==> config.mk <==
export PLATFORM = ihp-sg13g2
export DESIGN_NAME = wb_lsu_bridge
export DESIGN_NICKNAME = d
export VERILOG_FILES = /design/src/rtl/wb_bridge_pkg.sv /design/src/rtl/wb_lane_align.sv /design/src/rtl/wb_lsu_bridge.sv
export SDC_FILE = /design/constraint.sdc
export NUM_CORES = 1
export LEC_CHECK = 0
export BUFFER_PORTS_ARGS = -buffer_cell sg13g2_buf_2
export CAP_MARGIN = 10
export CORE_AREA = 20 20 186 189
export DETAILED_ROUTE_END_ITERATION = 10
export DIE_AREA = 0 0 206 209
export GPL_TIMING_DRIVEN = 0
export SYNTH_ARGS = -nofsm -noshare
export SYNTH_HDL_FRONTEND = slang
export SYNTH_SLANG_ARGS = --single-unit
export TNS_END_PERCENT = 10
==> constraint.sdc <==
create_clock -name clk_i -period 3.5 [get_ports clk_i]
set_clock_uncertainty 0.05 [all_clocks]
set_input_delay 0.35 -clock clk_i [delete_from_list [all_inputs] [get_ports clk_i]]
set_output_delay 0.35 -clock clk_i [all_outputs]
set_load 0.02 [all_outputs]
==> src/rtl/wb_bridge_pkg.sv <==
// Shared types and helpers for the CPU load/store to Wishbone bridge.
package wb_bridge_pkg;

    typedef enum logic [1:0] {
        IDLE,
        XFER1,
        XFER2,
        DONE
    } state_e;

    localparam logic [2:0] SZ_BYTE = 3'd1;
    localparam logic [2:0] SZ_HALF = 3'd2;
    localparam logic [2:0] SZ_WORD = 3'd4;

    // An all-zero mask marks an illegal size code.
    function automatic logic [3:0] size_mask(input logic [2:0] byte_nr);
        case (byte_nr)
            SZ_BYTE: return 4'b0001;
            SZ_HALF: return 4'b0011;
            SZ_WORD: return 4'b1111;
            default: return 4'b0000;
        endcase
    endfunction

endpackage

==> src/rtl/wb_lane_align.sv <==
// Byte-lane arithmetic for the bridge: write lane placement over a 64-bit window
// spanning two words, and read-data merge back to a right-aligned value.
module wb_lane_align
    import wb_bridge_pkg::*;
(
    input  logic [1:0]  off,
    input  logic [2:0]  size,
    input  logic [31:0] wdat,
    output logic [7:0]  sel64,
    output logic [63:0] wdat64,
    output logic        misaligned,
    output logic        illegal,
    input  logic [1:0]  rd_off,
    input  logic [2:0]  rd_size,
    input  logic [31:0] rd_lo,
    input  logic [31:0] rd_hi,
    output logic [31:0] rdat
);

    logic [3:0]  mask;
    logic [3:0]  rd_mask;
    logic [63:0] rd_shift;

    always_comb begin
        mask       = size_mask(size);
        sel64      = {4'b0000, mask} << off;
        wdat64     = {32'h0000_0000, wdat} << {off, 3'b000};
        misaligned = |sel64[7:4];
        illegal    = (mask == 4'b0000);

        rd_mask  = size_mask(rd_size);
        rd_shift = {rd_hi, rd_lo} >> {rd_off, 3'b000};
        rdat     = rd_shift[31:0] & {{8{rd_mask[3]}}, {8{rd_mask[2]}},
                                     {8{rd_mask[1]}}, {8{rd_mask[0]}}};
    end

endmodule

==> src/rtl/wb_lsu_bridge.sv <==
// Registered bridge from the CPU req/done load-store port to a Wishbone classic master.
// Define WB_SPLIT_MISALIGNED_EN to run misaligned accesses as two transfers in one cycle.
module wb_lsu_bridge
    import wb_bridge_pkg::*;
#(
    parameter int unsigned TIMEOUT_CYCLES = 255,
    parameter int unsigned TO_W           = $clog2(TIMEOUT_CYCLES + 1)
) (
    input  logic        clk_i,
    input  logic        rst_i,
    input  logic        req_i,
    input  logic        we_i,
    input  logic [31:0] adr_i,
    input  logic [31:0] wdat_i,
    input  logic [2:0]  byteNr_i,
    output logic [31:0] rdat_o,
    output logic        done_o,
    output logic        err_o,
    output logic [29:0] adr_o,
    output logic [31:0] dat_o,
    input  logic [31:0] dat_i,
    output logic        we_o,
    output logic [3:0]  sel_o,
    output logic        stb_o,
    output logic        cyc_o,
    input  logic        ack_i,
    input  logic        err_i
);

    localparam int unsigned CNT_W = (TO_W > 0) ? TO_W : 1;
    localparam logic [CNT_W-1:0] TO_LAST =
        (TIMEOUT_CYCLES > 0) ? CNT_W'(TIMEOUT_CYCLES - 1) : '0;

    state_e            state_q, state_d;
    logic              armed_q, armed_d;
    logic              we_q, we_d;
    logic [1:0]        off_q, off_d;
    logic [2:0]        size_q, size_d;
    logic [29:0]       adr_q, adr_d;
    logic [31:0]       dat_q, dat_d;
    logic [3:0]        sel_q, sel_d;
    logic              stb_q, stb_d;
    logic              err_q, err_d;
    logic [31:0]       rdat_q, rdat_d;
    logic [CNT_W-1:0]  cnt_q, cnt_d;

    logic [7:0]  sel64;
    logic [63:0] wdat64;
    logic        misaligned;
    logic        illegal;
    logic [31:0] rd_lo;
    logic [31:0] rd_hi;
    logic [31:0] rdat_merged;
    logic        reject;
    logic        last_ack;
    logic        timeout;

    wb_lane_align u_align (
        .off        (adr_i[1:0]),
        .size       (byteNr_i),
        .wdat       (wdat_i),
        .sel64      (sel64),
        .wdat64     (wdat64),
        .misaligned (misaligned),
        .illegal    (illegal),
        .rd_off     (off_q),
        .rd_size    (size_q),
        .rd_lo      (rd_lo),
        .rd_hi      (rd_hi),
        .rdat       (rdat_merged)
    );

    // Stall count reaches the limit on the last permitted strobe cycle.
    assign timeout = (TIMEOUT_CYCLES != 0) && (cnt_q == TO_LAST);

`ifdef WB_SPLIT_MISALIGNED_EN
    logic        split_q, split_d;
    logic [31:0] lo_q, lo_d;
    logic [3:0]  sel_hi_q, sel_hi_d;
    logic [31:0] dat_hi_q, dat_hi_d;

    assign reject   = illegal;
    assign last_ack = ack_i && !((state_q == XFER1) && split_q);
    assign rd_lo    = (state_q == XFER2) ? lo_q : dat_i;
    assign rd_hi    = (state_q == XFER2) ? dat_i : 32'h0000_0000;

    always_ff @(posedge clk_i or posedge rst_i) begin
        if (rst_i) begin
            split_q  <= 1'b0;
            lo_q     <= '0;
            sel_hi_q <= '0;
            dat_hi_q <= '0;
        end else begin
            split_q  <= split_d;
            lo_q     <= lo_d;
            sel_hi_q <= sel_hi_d;
            dat_hi_q <= dat_hi_d;
        end
    end
`else
    logic unused_hi;

    assign reject    = illegal || misaligned;
    assign last_ack  = ack_i;
    assign rd_lo     = dat_i;
    assign rd_hi     = 32'h0000_0000;
    assign unused_hi = ^{sel64[7:4], wdat64[63:32]};
`endif

    always_comb begin
        state_d = state_q;
        armed_d = armed_q;
        we_d    = we_q;
        off_d   = off_q;
        size_d  = size_q;
        adr_d   = adr_q;
        dat_d   = dat_q;
        sel_d   = sel_q;
        stb_d   = stb_q;
        err_d   = err_q;
        rdat_d  = rdat_q;
        cnt_d   = '0;
`ifdef WB_SPLIT_MISALIGNED_EN
        split_d  = split_q;
        lo_d     = lo_q;
        sel_hi_d = sel_hi_q;
        dat_hi_d = dat_hi_q;
`endif

        unique case (state_q)
            IDLE: begin
                if (!req_i) begin
                    armed_d = 1'b1;
                end else if (armed_q) begin
                    armed_d = 1'b0;
                    we_d    = we_i;
                    off_d   = adr_i[1:0];
                    size_d  = byteNr_i;
                    rdat_d  = '0;
                    err_d   = 1'b0;
                    if (reject) begin
                        err_d   = 1'b1;
                        state_d = DONE;
                    end else begin
                        stb_d   = 1'b1;
                        adr_d   = adr_i[31:2];
                        sel_d   = sel64[3:0];
                        dat_d   = wdat64[31:0];
                        state_d = XFER1;
`ifdef WB_SPLIT_MISALIGNED_EN
                        split_d  = misaligned;
                        sel_hi_d = sel64[7:4];
                        dat_hi_d = wdat64[63:32];
`endif
                    end
                end
            end

            XFER1, XFER2: begin
                // Error takes priority over a simultaneous ack.
                if (err_i || timeout) begin
                    stb_d   = 1'b0;
                    sel_d   = '0;
                    err_d   = 1'b1;
                    state_d = DONE;
                end else if (last_ack) begin
                    stb_d   = 1'b0;
                    sel_d   = '0;
                    rdat_d  = we_q ? 32'h0000_0000 : rdat_merged;
                    state_d = DONE;
`ifdef WB_SPLIT_MISALIGNED_EN
                end else if (ack_i) begin
                    // Second half follows in the same cycle without dropping the strobe.
                    lo_d    = dat_i;
                    adr_d   = adr_q + 30'd1;
                    sel_d   = sel_hi_q;
                    dat_d   = dat_hi_q;
                    state_d = XFER2;
`endif
                end else begin
                    cnt_d = cnt_q + 1'b1;
                end
            end

            DONE: begin
                state_d = IDLE;
            end
        endcase
    end

    always_ff @(posedge clk_i or posedge rst_i) begin
        if (rst_i) begin
            state_q <= IDLE;
            armed_q <= 1'b1;
            we_q    <= 1'b0;
            off_q   <= '0;
            size_q  <= '0;
            adr_q   <= '0;
            dat_q   <= '0;
            sel_q   <= '0;
            stb_q   <= 1'b0;
            err_q   <= 1'b0;
            rdat_q  <= '0;
            cnt_q   <= '0;
        end else begin
            state_q <= state_d;
            armed_q <= armed_d;
            we_q    <= we_d;
            off_q   <= off_d;
            size_q  <= size_d;
            adr_q   <= adr_d;
            dat_q   <= dat_d;
            sel_q   <= sel_d;
            stb_q   <= stb_d;
            err_q   <= err_d;
            rdat_q  <= rdat_d;
            cnt_q   <= cnt_d;
        end
    end

    assign rdat_o = rdat_q;
    assign done_o = (state_q == DONE);
    assign err_o  = (state_q == DONE) && err_q;
    assign adr_o  = adr_q;
    assign dat_o  = dat_q;
    assign we_o   = we_q;
    assign sel_o  = sel_q;
    assign stb_o  = stb_q;
    assign cyc_o  = stb_q;

endmodule
==> metrics.log, run 1 <==
INFO  metric status = finished, violations left
INFO  metric violated_checks = max-fanout violations
INFO  metric post-route-period-util = 0.495
INFO  metric clock_sinks = 117
INFO  metric r2r_cells = 9
INFO  metric via_count = 5241
INFO  metric cp-endpoint = rdat_o[8]
INFO  metric num-nets-final = 963
INFO  metric remaining_drc_errors = 0
INFO  metric worst_setup_path_startpoint = state_q[0]
INFO  metric timing.final.max_slew_violations = 0
INFO  metric grt_antenna_before_repair = 0
INFO  metric mostFrequentLayoutCell = sg13g2_buf_2
INFO  metric drt_pre_antenna_iters = 4
INFO  metric skew_pair_late_insertion_delay = 370 ps
INFO  metric fraction_of_layout_cells_with_a_size_suffix_above_1 = 0.317
INFO  metric yosysWarningCount = 1
INFO  metric clk_transition_reported_paths = 20 ps
INFO  metric criticalPathCategory = reg2reg
INFO  metric post_layout_nonfiller_instances = 867
INFO  metric rsz0062_at_grt = no
INFO  metric cp_slowest_stage_delay = 240 ps
INFO  metric synth_seq_cells = 117
INFO  metric multi_input_area = 4470 um2
INFO  metric area_of_the_mapped_netlist = 10800 um2
INFO  metric cts_hold_buffers_added = 0
INFO  metric worst_ir_drop_vdd = 3.14 mV
INFO  metric dieWidth = 206 um
INFO  metric worst-slew-pin-transition = 506 ps
INFO  metric syn-mean-instance-area = 19.3 um2
INFO  metric deepest_clock_path_buffer_count = 3
INFO  metric cts-htree-levels = 5
INFO  metric insertedDiodeCount = 0
INFO  metric synth.area.top_cells = sg13g2_dfrbpq_1 53%, sg13g2_mux2_1 18%, sg13g2_a21oi_1 4.3%, sg13g2_and2_1 3.1%, sg13g2_nor2_1 2.8%
INFO  metric synth_top_cell_by_area = sg13g2_dfrbpq_1
INFO  metric fillers = 1518
INFO  metric pnr_worst_setup_slack = 1770 ps
INFO  metric worst_ep_required_time = 3690 ps
INFO  metric worst_ep_arrival_time = 1930 ps
INFO  metric fanout_violations = 1
INFO  metric synth_cell_type_count = 30
INFO  metric detail_route.vias_per_cell = 6.04
INFO  metric r2r-start = state_q[0]
INFO  metric leakage = 929 nW
INFO  metric dp_cells = 807
INFO  metric area.growth.synth_to_final = 34.6%
INFO  metric timing.hold.worst.class = in2reg
INFO  metric fp.dieH = 209 um
INFO  metric final-seq-area = 5730 um2
INFO  metric final_critical_path_time_including_i_o_delays_and_setup = 1730 ps
INFO  metric seq_area_frac_synth = 0.531
INFO  metric first_global_vias = 5633
INFO  metric finalSetupTns = 0 ps
INFO  metric grt.overflow.total = 0
INFO  metric metal2Wirelength = 14400 um
INFO  metric synth_flop_cell = sg13g2_dfrbpq_1
INFO  metric reg2reg_slack = 1770 ps
INFO  metric critPathCaptureType = flip-flop
INFO  metric remaining_antenna_violation_count = 0
INFO  metric placement.io_buffers = 203
INFO  metric timing.critical_path.from_type = flip-flop
INFO  metric final_cell_mix = 214 x sg13g2_buf_2, 117 x sg13g2_dfrbpq_1, 109 x sg13g2_mux2_1
INFO  metric gp_congestion = 0.597
INFO  metric routed_wire_length_per_instance = 32.4 um
INFO  metric drt-total-wl = 28100 um
INFO  metric die_area = 43100 um2
INFO  metric detailroute.wirelength.metal4 = 641 um
INFO  metric report.final.setup_viol = 0
INFO  metric grt_max_degree = 17
INFO  metric tapcell.inserted = 0
INFO  metric timing.max_cap.violations = 0
INFO  metric start_util = 0.392
INFO  metric cts_inserted_buffers = 49
INFO  metric first_pass_grt_wire_length = 41600 um
INFO  metric slowest_stage = sg13g2_nor2_1
INFO  metric post_cts.repair.setup_buffers = 0
INFO  metric initialDrtViolationCount = 261
INFO  metric preCtsSetupSlack = 1550 ps
INFO  metric tritoncts = built
INFO  metric final-hold-violation-count = 0
INFO  metric syn-num-nets = 663
INFO  metric yosysTopAreaCellShare = 0.531
INFO  metric netlist_instances = 558
INFO  metric post_cts_resize_count = 0
INFO  metric max_freq = 577 MHz
INFO  metric place.detailed.hpwl = 22800 um
INFO  metric power-per-cell-area = 419 nW/um2
INFO  metric crit_fanout = 8
INFO  metric critPathMostFrequentCell = sg13g2_buf_2
INFO  metric worstPathCellList = buf_8 -> or2_1 -> buf_2 -> nor2_1 -> nand2b_1 -> buf_2 -> buf_2 -> buf_1 -> mux2_1
INFO  metric slew_headroom = 0.798
INFO  metric metal3_length = 13100 um
INFO  metric grt_use_total = 0.0863
INFO  metric reg2reg_to = rdat_o[8]
INFO  metric design.core.area = 27500 um2
INFO  metric ioPinCount = 208
INFO  metric row_count = 44
INFO  metric clk_root_buffer_cell = sg13g2_buf_8
stage by stage:
stage | cell area, um2 | hold slack (ps) | util | total power [mW]
floorplan | 10800 | 231 | - | 3.57
global placement | 12600 | 226 | 0.459 | 4.13
detailed placement | 13000 | 232 | 0.471 | 4.20
CTS | 14500 | 101 | 0.528 | 6.12
global route | 14500 | 57.1 | 0.528 | 6.35
finish | 14500 | 118 | 0.528 | 6.09
kinds of logic (layout without fill, tap and decap cells):
kind of cell | count (synthesis) | in the layout | share of synthesized area
simple gates | 148 | 148 | 0.119
flops | 117 | 117 | 0.531
compound gates | 109 | 109 | 0.100
mux | 109 | 109 | 0.183
buf+inv | 66 | 375 | 0.0550
xor+xnor | 9 | 9 | 0.0121
cell usage after synthesis, types with 5 or more instances:
library cell and instances:
sg13g2_a21oi_1 51, sg13g2_xor2_1 5, sg13g2_nand2b_1 7, sg13g2_nand3_1 6, sg13g2_buf_1 22, sg13g2_nor3_1 5
sg13g2_nand2_1 23, sg13g2_inv_1 24, sg13g2_buf_2 11, sg13g2_buf_8 8, sg13g2_and2_1 37, sg13g2_a21o_1 16
sg13g2_mux2_1 109, sg13g2_nor2b_1 12, sg13g2_dfrbpq_1 117, sg13g2_a22oi_1 13, sg13g2_o21ai_1 27, sg13g2_nor2_1 41
sg13g2_nand4_1 5
worst max-delay path: cells and delay by family (launching register included):
kind | cells | cell delay [ps]
buffers and inverters | 5 | 680
AND/OR/NAND/NOR | 3 | 490
multiplexers | 1 | 220
flip-flops | 1 | 180
registers in the layout, summed over array words and instances (netlist names), 2 cells and up:
signal / cells
off_q: 2
sel_o: 4
adr_o: 30
size_q: 3
state_q: 2
cnt_q: 8
dat_o: 32
rdat_o: 32
worst min-delay path by stage:
stage / startpoint / end / cells past startpoint
4_1_cts: adr_i[3] / adr_o[1] / 2
3_3_place_gp: dat_o[23] / dat_o[23] / 2
2_1_floorplan: err_q / err_q / 2
3_5_place_dp: dat_o[23] / dat_o[23] / 2
6_report: adr_i[8] / adr_o[6] / 2
5_1_grt: adr_i[20] / adr_o[18] / 2
routing by layer:
layer	GRT usage	part of all wire
Metal5	0	0.00011
Metal3	0.142	0.47
Metal4	0.000612	0.023
Metal2	0.209	0.51
where the power goes:
part / internal (mW) / switching (mW)
clock: 1.36 / 0.542
sequential: 2.43 / 0.161
combinational: 0.739 / 0.855
final cells by class:
class | instances | area share
buffer | 42 | 0.0318
clock buffer | 49 | 0.103
clock inverter | 11 | 0.00412
inverter | 24 | 0.00899
multi-input combinational | 375 | 0.307
sequential | 117 | 0.394
timing repair buffer | 249 | 0.150
(Power assumes the default switching activity.)
==> run 2: changes to the inputs <==
ABC_AREA = 1   (was not set)
CORE_AREA = 20 20 187 190   (was 20 20 186 189)
DIE_AREA = 0 0 207 210   (was 0 0 206 209)
PLACE_DENSITY = 0.67   (was not set)
clock period = 1.45 ns   (was 3.5 ns; I/O delays follow)
==> run 2 against run 1 <==
The flow still finishes with violations (max-fanout violations). Count of clock-buffer cells in the layout unchanged. Maximum frequency up 28%. Setup slack worse by 1700 ps. Sequential share of layout area down 3.5 points. Routed wire length up 12%. Synthesized area up 2.0%. Sequential cell count unchanged. Synthesized cell count up 37%. Largest cell class unchanged. Highest routed layer is now Metal4.
==> metrics.log, run 2 <==
INFO  metric skew_pair_late_insertion_delay = 360 ps (about the same)
INFO  metric timing.max_cap.violations = 0 (unchanged)
INFO  metric pnr_worst_setup_slack = 92.6 ps (-1670 ps)
INFO  metric violated_checks = max-fanout violations
INFO  metric tapcell.inserted = 0 (unchanged)
INFO  metric first_pass_grt_wire_length = 46300 um (+11%)
INFO  metric worst_ep_arrival_time = 1530 ps (-400 ps)
INFO  metric synth_flop_cell = sg13g2_dfrbpq_1
INFO  metric fillers = 1532 (+0.92%)
INFO  metric r2r-start = state_q[0]
INFO  metric die_area = 43500 um2 (+0.97%)
INFO  metric grt_max_degree = 17 (unchanged)
INFO  metric slew_headroom = 0.888 (+0.0895)
INFO  metric grt.overflow.total = 0 (unchanged)
INFO  metric cts_inserted_buffers = 49 (unchanged)
INFO  metric rsz0062_at_grt = no
INFO  metric slowest_stage = sg13g2_dfrbpq_2
INFO  metric hold_start = wdat_i[30]
INFO  metric ioPinCount = 208 (unchanged)
INFO  metric report.final.setup_viol = 0 (unchanged)
INFO  metric design.core.area = 27700 um2 (+0.58%)
INFO  metric r2r_cells = 12 (+3)
INFO  metric criticalPathCategory = reg2reg
INFO  metric gp_congestion = 0.584 (-2.3%)
INFO  metric power.combinational.fraction = 0.266 (+0.004)
INFO  metric netlist_instances = 764 (+37%)
INFO  metric hold-path-endpoint = dat_o[30]
INFO  metric fanout_violations = 1 (unchanged)
INFO  metric clock_sinks = 117 (unchanged)
INFO  metric finalHoldWorstSlack = 53.6 ps (-64.6 ps)
INFO  metric status = finished, violations left
INFO  metric synth_top_cell_by_area = sg13g2_dfrbpq_1
INFO  metric post-route-period-util = 0.936 (+0.441)
INFO  metric final-seq-area = 5740 um2 (about the same)
INFO  metric yosysWarningCount = 1 (unchanged)
INFO  metric critPathMostFrequentCell = sg13g2_buf_8
INFO  metric remaining_drc_errors = 0 (unchanged)
INFO  metric reg2reg_slack = 90 ps (-1670 ps)
INFO  metric start_util = 0.397 (+0.00560)
INFO  metric via_count = 6327 (+21%)
INFO  metric metal3_usage = 0.149 (+0.00730)
INFO  metric grt_busiest_layer = Metal2
INFO  metric finalSetupTns = 0 ps (unchanged)
INFO  metric grt_use_total = 0.0945 (+0.00823)
INFO  metric drt-total-wl = 31400 um (+12%)
INFO  metric preCtsSetupSlack = -644 ps (-2200 ps)
INFO  metric reg2reg_to = adr_o[17]
INFO  metric share_seq_of_total_power = 0.425 (about the same)
INFO  metric p_switching = 4.10 mW (+160%)
INFO  metric detail_route.vias_per_cell = 5.49 (-9.1%)
INFO  metric seq_area_frac_synth = 0.521 (-0.0105)
INFO  metric worst_ep_required_time = 1630 ps (-2060 ps)
INFO  metric worstPathCellList = nor2_2 -> inv_2 -> nor2_2 -> buf_8 -> buf_8 -> nand3_1 -> buf_4 -> buf_8 -> buf_8 -> buf_8 -> buf_4 -> o21ai_1
INFO  metric placement.io_buffers = 205 (+0.99%)
INFO  metric ys_top_cells_by_count = 176 x sg13g2_nand2_1, 129 x sg13g2_o21ai_1, 117 x sg13g2_dfrbpq_1
INFO  metric grt_use_metal2 = 0.237 (+0.0281)
INFO  metric worst-slew-pin-transition = 281 ps (-224 ps)
INFO  metric routed_wire_length_per_instance = 27.2 um (-16%)
INFO  metric tritoncts = built
INFO  metric power-per-cell-area = 934 nW/um2 (+120%)
INFO  metric critPathCaptureType = flip-flop
INFO  metric timing.critical_path.from_type = flip-flop
INFO  metric clkPwrFrac = 0.309 (-0.004)
INFO  metric grt_antenna_before_repair = 0 (unchanged)
INFO  metric remaining_antenna_violation_count = 0 (unchanged)
INFO  metric synth_most_common_cell = sg13g2_nand2_1
INFO  metric area.growth.synth_to_final = 45.0%
INFO  metric initialDrtViolationCount = 353 (+35%)
INFO  metric worst_ir_drop_vdd = 34.0 mV (+980%)
INFO  metric final-hold-violation-count = 0 (unchanged)
INFO  metric final_cell_mix = 242 x sg13g2_buf_2, 175 x sg13g2_nand2_1, 129 x sg13g2_o21ai_1
INFO  metric leakage = 855 nW (-7.9%)
INFO  metric fp.dieH = 210 um (+0.48%)
INFO  metric synth_cell_type_count = 25 (-17%)
INFO  metric place.detailed.hpwl = 24300 um (+6.9%)
INFO  metric mostFrequentLayoutCell = sg13g2_buf_2
INFO  metric multi_input_area = 4320 um2 (-3.3%)
INFO  metric synth.area.top_cells = sg13g2_dfrbpq_1 52%, sg13g2_nand2_1 12%, sg13g2_o21ai_1 11%, sg13g2_inv_1 4.2%, sg13g2_nand2b_1 4.0%
INFO  metric synth_seq_cells = 117 (unchanged)
INFO  metric row_count = 44 (unchanged)
INFO  metric finalCoreUtilization = 0.576 (+0.0486)
INFO  metric min_path_cells = 5 (+3)
INFO  metric yosysTopAreaCellShare = 0.521 (-0.0105)
INFO  metric timing.hold.worst.class = in2reg
INFO  metric syn-mean-instance-area = 14.4 um2 (-25%)
INFO  metric clk_transition_reported_paths = 20 ps (about the same)
INFO  metric cp_slowest_stage_delay = 190 ps (-50 ps)
INFO  metric deepest_clock_path_buffer_count = 3 (unchanged)
INFO  metric timing.final.max_slew_violations = 0 (unchanged)
INFO  metric cts-htree-levels = 5 (unchanged)
INFO  metric dieWidth = 207 um (+0.49%)
INFO  metric clk_root_buffer_cell = sg13g2_buf_8
INFO  metric grt_util_metal4 = 0 (-0.000612)
INFO  metric fraction_of_layout_cells_with_a_size_suffix_above_1 = 0.282 (-0.0351)
INFO  metric insertedDiodeCount = 0 (unchanged)
INFO  metric drt_pre_antenna_iters = 4 (unchanged)
INFO  metric intPower = 10.8 mW (+140%)
INFO  metric max_freq = 737 MHz (+28%)
INFO  metric syn-num-nets = 869 (+31%)
INFO  metric p_sw_frac = 0.275 (+0.0190)
INFO  metric final_critical_path_time_including_i_o_delays_and_setup = 1360 ps (-377 ps)
INFO  metric num-nets-final = 1248 (+30%)
INFO  metric first_global_vias = 6485 (+15%)
INFO  metric area_of_the_mapped_netlist = 11000 um2 (+2.0%)
INFO  metric crit_fanout = 8 (unchanged)
-- run 2: cell count changes in the layout (fill, tap and decap cells not counted), moves of 7 or more --
cell                  previous run  this run
sg13g2_nand2_1                  23       175
sg13g2_a21oi_1                  51        38
sg13g2_nor2b_1                  12         5
sg13g2_and2_1                   37         2
sg13g2_inv_2                     0         7
sg13g2_inv_1                    35        94
sg13g2_a22oi_1                  13         0
sg13g2_buf_2                   214       242
sg13g2_mux2_1                  109         1
sg13g2_nand3_1                   6        37
sg13g2_dlygate4sd3_1             0        53
sg13g2_a21o_1                   16         8
sg13g2_o21ai_1                  27       129
sg13g2_nand2b_1                  7        49
-- run 2: routing by layer --
metal,up-vias,routed length (um)
Metal1,3287,-
Metal2,2876,16400
Metal3,164,14000
Metal5,-,0
Metal4,0,958
-- run 2: metrics by stage --
stage | area, um2 | total power [mW] | cells
after global routing | 16000 | 15.6 | 1152
after floorplan | 11000 | 8.48 | 764
after CTS | 15800 | 14.9 | 1148
final | 16000 | 14.9 | 1152
after detailed placement | 13300 | 10.1 | 1032
after global placement | 12900 | 9.94 | 969
-- run 2: cells by family (layout without fill, tap and decap cells) --
logic type             after synthesis  count (layout)  share of synthesized area
AO/OA/AOI/OAI                      175             175                      0.147
multiplexers                         1               1                    0.00165
XOR/XNOR                             2               2                    0.00264
flip-flops                         117             117                      0.521
buffers and inverters              135             523                     0.0875
AND/OR/NAND/NOR                    334             334                      0.241
-- run 2: final cells by class --
class                      count  area share
buffer                        44      0.0284
clock buffer                  49      0.0942
clock inverter                11     0.00375
inverter                      91      0.0326
multi-input combinational    512       0.271
sequential                   117       0.359
timing repair buffer         328       0.211
-- run 2: critical path, delay by kind of cell (launching register included) --
kind	cells	cell delay [ps]
AO/OA/AOI/OAI	1	100
AND/OR/NAND/NOR	3	240
buffers and inverters	8	630
flip-flops	1	190
-- run 2: power by group through the flow --
stage / Clock, mW / Combinational, mW / Sequential [mW]
2_1_floorplan: 0 / 1.60 / 6.88
3_3_place_gp: 0 / 3.60 / 6.35
3_5_place_dp: 0 / 3.79 / 6.34
4_1_cts: 4.63 / 3.91 / 6.33
5_1_grt: 4.83 / 4.33 / 6.42
6_report: 4.61 / 3.96 / 6.34
-- run 2: timing repair --
item	4_1_cts	5_1_grt
endpoints found under the setup margin	73	86
cloned	0	0
pin swaps	4	6
hold buffers	53	0
setup buffers	3	4
endpoints found under the hold margin	53	0
gates resized for setup	19	21
-- run 2: worst max path at each step --
stage                    start   endpoint  slack (ps)  depth (start not counted)
floorplan                rst_i   adr_o[0]          20                          1
CTS                   off_q[0]  rdat_o[3]          -6                          8
global placement         rst_i   dat_o[8]        -490                          2
global route        state_q[0]  adr_o[29]           2                         11
detailed placement    adr_i[1]   dat_o[9]        -640                         15
finish              state_q[0]  adr_o[17]          90                         12
==> run 3: changes to the inputs <==
CORE_AREA = 20 20 175 178   (was 20 20 187 190)
CTS_CLUSTER_DIAMETER = 40   (was not set)
DIE_AREA = 0 0 195 198   (was 0 0 207 210)
PLACE_DENSITY = 0.76   (was 0.67)
SKIP_LAST_GASP = 1   (was not set)
==> run 3 against run 2 <==
Register-to-register slack worse by 40 ps. Largest power group unchanged. Highest routed layer unchanged. The run still ends with max-fanout violations unresolved. Count of clock-buffer cells in the layout is the same. Sequential power about the same. Final cell count decreased by 0.26%. Maximum frequency decreased by 2.7%. Combinational power up 1%.
==> metrics.log, run 3 (same netlist as run 2, synthesis figures left out) <==
INFO  metric status = finished, violations left
INFO  metric violated_checks = max-fanout violations
INFO  metric worst-path-buf-inv = 8 (unchanged)
INFO  metric grt_util_metal4 = 0.00640 (+0.00640)
INFO  metric post-route-period-util = 0.962 (+0.0256)
INFO  metric worst_ir_drop_vdd = 17.1 mV (-50%)
INFO  metric metal3_usage = 0.168 (+0.0189)
INFO  metric pnr_worst_setup_slack = 55.6 ps (-37.1 ps)
INFO  metric max_freq = 717 MHz (-2.7%)
INFO  metric worstPathCellList = dlygate4sd3_1 -> buf_2 -> nand2_2 -> nor2_2 -> buf_8 -> nand3_1 -> buf_4 -> buf_4 -> buf_8 -> buf_8 -> buf_2 -> a21oi_1
INFO  metric tapcell.inserted = 0 (unchanged)
INFO  metric grt_antenna_before_repair = 0 (unchanged)
INFO  metric report.final.setup_viol = 0 (unchanged)
INFO  metric r2r-start = state_q[1]
INFO  metric first_pass_grt_wire_length = 47500 um (+2.8%)
INFO  metric timing.final.max_slew_violations = 0 (unchanged)
INFO  metric routed_wire_length_per_instance = 27.5 um (+0.98%)
INFO  metric final-hold-violation-count = 0 (unchanged)
INFO  metric finalHoldWorstSlack = 29.6 ps (-23.9 ps)
INFO  metric design.core.area = 24000 um2 (-14%)
INFO  metric slowest_stage = sg13g2_dlygate4sd3_1
INFO  metric metal3_length = 13800 um (-1.3%)
INFO  metric r2r_cells = 11 (-1)
INFO  metric detailroute.wirelength.metal4 = 1740 um (+81%)
INFO  metric grt.overflow.total = 0 (unchanged)
INFO  metric cpLargestDelayFamily = buffers and inverters
INFO  metric fraction_of_layout_cells_with_a_size_suffix_above_1 = 0.282 (about the same)
INFO  metric first_global_vias = 6688 (+3.1%)
INFO  metric totalPowerFinal = 14.9 mW (+0.15%)
INFO  metric area.growth.synth_to_final = 44.1%
INFO  metric final_cell_mix = 244 x sg13g2_buf_2, 175 x sg13g2_nand2_1, 129 x sg13g2_o21ai_1
INFO  metric fp.dieH = 198 um (-5.7%)
INFO  metric drt-total-wl = 31600 um (+0.71%)
INFO  metric gp_congestion = 0.610 (+4.6%)
INFO  metric remaining_antenna_violation_count = 0 (unchanged)
INFO  metric fanout_violations = 1 (unchanged)
INFO  metric grt_max_degree = 17 (unchanged)
INFO  metric placement.io_buffers = 205 (unchanged)
INFO  metric crit_fanout = 8 (unchanged)
INFO  metric metal2Wirelength = 16100 um (-2.2%)
INFO  metric place.detailed.hpwl = 24100 um (-1.0%)
INFO  metric power-per-cell-area = 941 nW/um2 (+0.78%)
INFO  metric leakage = 636 nW (-26%)
INFO  metric fillers = 1195 (-22%)
INFO  metric clock_sinks = 117 (unchanged)
INFO  metric cts_inserted_buffers = 49 (unchanged)
INFO  metric grt_busiest_layer = Metal2
INFO  metric num-nets-final = 1245 (-0.24%)
INFO  metric dieWidth = 195 um (-5.8%)
INFO  metric reg2reg_to = dat_o[24]
INFO  metric criticalPathCategory = in2reg
INFO  metric critPathMostFrequentCell = sg13g2_buf_8
INFO  metric grt_use_total = 0.109 (+0.0144)
INFO  metric via_count = 6468 (+2.2%)
INFO  metric die_area = 38600 um2 (-11%)
INFO  metric crit_cells = 12 (unchanged)
INFO  metric cp_slowest_stage_delay = 350 ps (+160 ps)
INFO  metric cts-htree-levels = 5 (unchanged)
INFO  metric rsz0062_at_grt = yes
INFO  metric row_count = 41 (-6.8%)
INFO  metric critPathCaptureType = flip-flop
INFO  metric dp_cells = 1031 (-0.097%)
INFO  metric final_critical_path_time_including_i_o_delays_and_setup = 1390 ps (+37.1 ps)
INFO  metric clk_transition_reported_paths = 20 ps (about the same)
INFO  metric timing.critical_path.from_type = input port
INFO  metric deepest_clock_path_buffer_count = 3 (unchanged)
INFO  metric clk_root_buffer_cell = sg13g2_buf_8
INFO  metric design_area = 15900 um2 (-0.63%)
INFO  metric start_util = 0.460 (+0.0622)
INFO  metric drt_pre_antenna_iters = 5 (+1)
INFO  metric timing.max_cap.violations = 0 (unchanged)
INFO  metric skew_pair_late_insertion_delay = 360 ps (about the same)
INFO  metric tritoncts = built
INFO  metric preCtsSetupSlack = -584 ps (+60.3 ps)
INFO  metric finalSetupTns = 0 ps (unchanged)
INFO  metric insertedDiodeCount = 0 (unchanged)
INFO  metric detail_route.vias_per_cell = 5.63 (+2.5%)
INFO  metric slew_headroom = 0.894 (+0.00663)
INFO  metric cp-endpoint = dat_o[24]
INFO  metric reg2reg_slack = 60 ps (-40 ps)
INFO  metric ioPinCount = 208 (unchanged)
INFO  metric detailed_place.area = 13300 um2 (about the same)
INFO  metric worst_ep_arrival_time = 1570 ps (+40 ps)
INFO  metric worst_ep_required_time = 1630 ps (about the same)
INFO  metric mostFrequentLayoutCell = sg13g2_buf_2
INFO  metric initialDrtViolationCount = 384 (+8.8%)
INFO  metric finalCoreUtilization = 0.662 (+0.0860)
INFO  metric grt_use_metal2 = 0.275 (+0.0375)
INFO  metric worst-slew-pin-transition = 265 ps (-16.6 ps)
INFO  metric post_layout_nonfiller_instances = 1149 (-0.26%)
INFO  metric remaining_drc_errors = 0 (unchanged)
INFO  metric hold_start = dat_i[29]
INFO  metric worst_setup_path_startpoint = req_i
INFO  metric timing.hold.worst.class = in2reg
-- run 3: cell count changes in the layout (fill, tap and decap cells not counted), sizes merged --
cell | before | now
buf | 368 | 366
dlygate4sd3 | 53 | 52
-- run 3: per-layer routing --
metal	vias up	part of all wire
Metal4	0	0.055
Metal5	-	0
Metal1	3295	-
Metal3	231	0.44
Metal2	2942	0.51
-- run 3: report_power, final --
part	switching [mW]	internal [mW]	total, mW
Clock	1.29	3.29	4.58
Combinational	2.45	1.55	4.00
Sequential	0.396	5.96	6.35
Total	4.14	10.8	14.9
-- run 3: repair_timing --
item / 4_1_cts / 5_1_grt
gates cloned: 0 / 0
hold endpoints to repair: 52 / 0
hold buffers: 52 / 0
resized for setup: 15 / 20
setup endpoints to repair: 73 / 85
pin swaps: 5 / 5
setup buffers: 4 / 3
-- run 3: worst min path at each step --
stage	endpoint	depth (start not counted)
2_1_floorplan	armed_q	2
3_3_place_gp	dat_o[29]	2
3_5_place_dp	cnt_q[0]	1
4_1_cts	rdat_o[29]	5
5_1_grt	rdat_o[29]	5
6_report	rdat_o[29]	5
-- run 3: layout make-up --
cell class / instances / area (um2) / area share
Sequential cell: 117 / 5730 / 0.361
Multi-Input combinational cell: 512 / 4320 / 0.272
Timing Repair Buffer: 326 / 3300 / 0.208
Clock buffer: 49 / 1500 / 0.0948
Inverter: 91 / 513 / 0.0324
Buffer: 43 / 430 / 0.0271
Clock inverter: 11 / 59.9 / 0.00377
-- run 3: worst min-delay path, cell delays in order --
cell and delay, ps:
sg13g2_buf_2 60, sg13g2_inv_1 50, sg13g2_nor2_1 50, sg13g2_nand3_1 50
sg13g2_o21ai_1 50
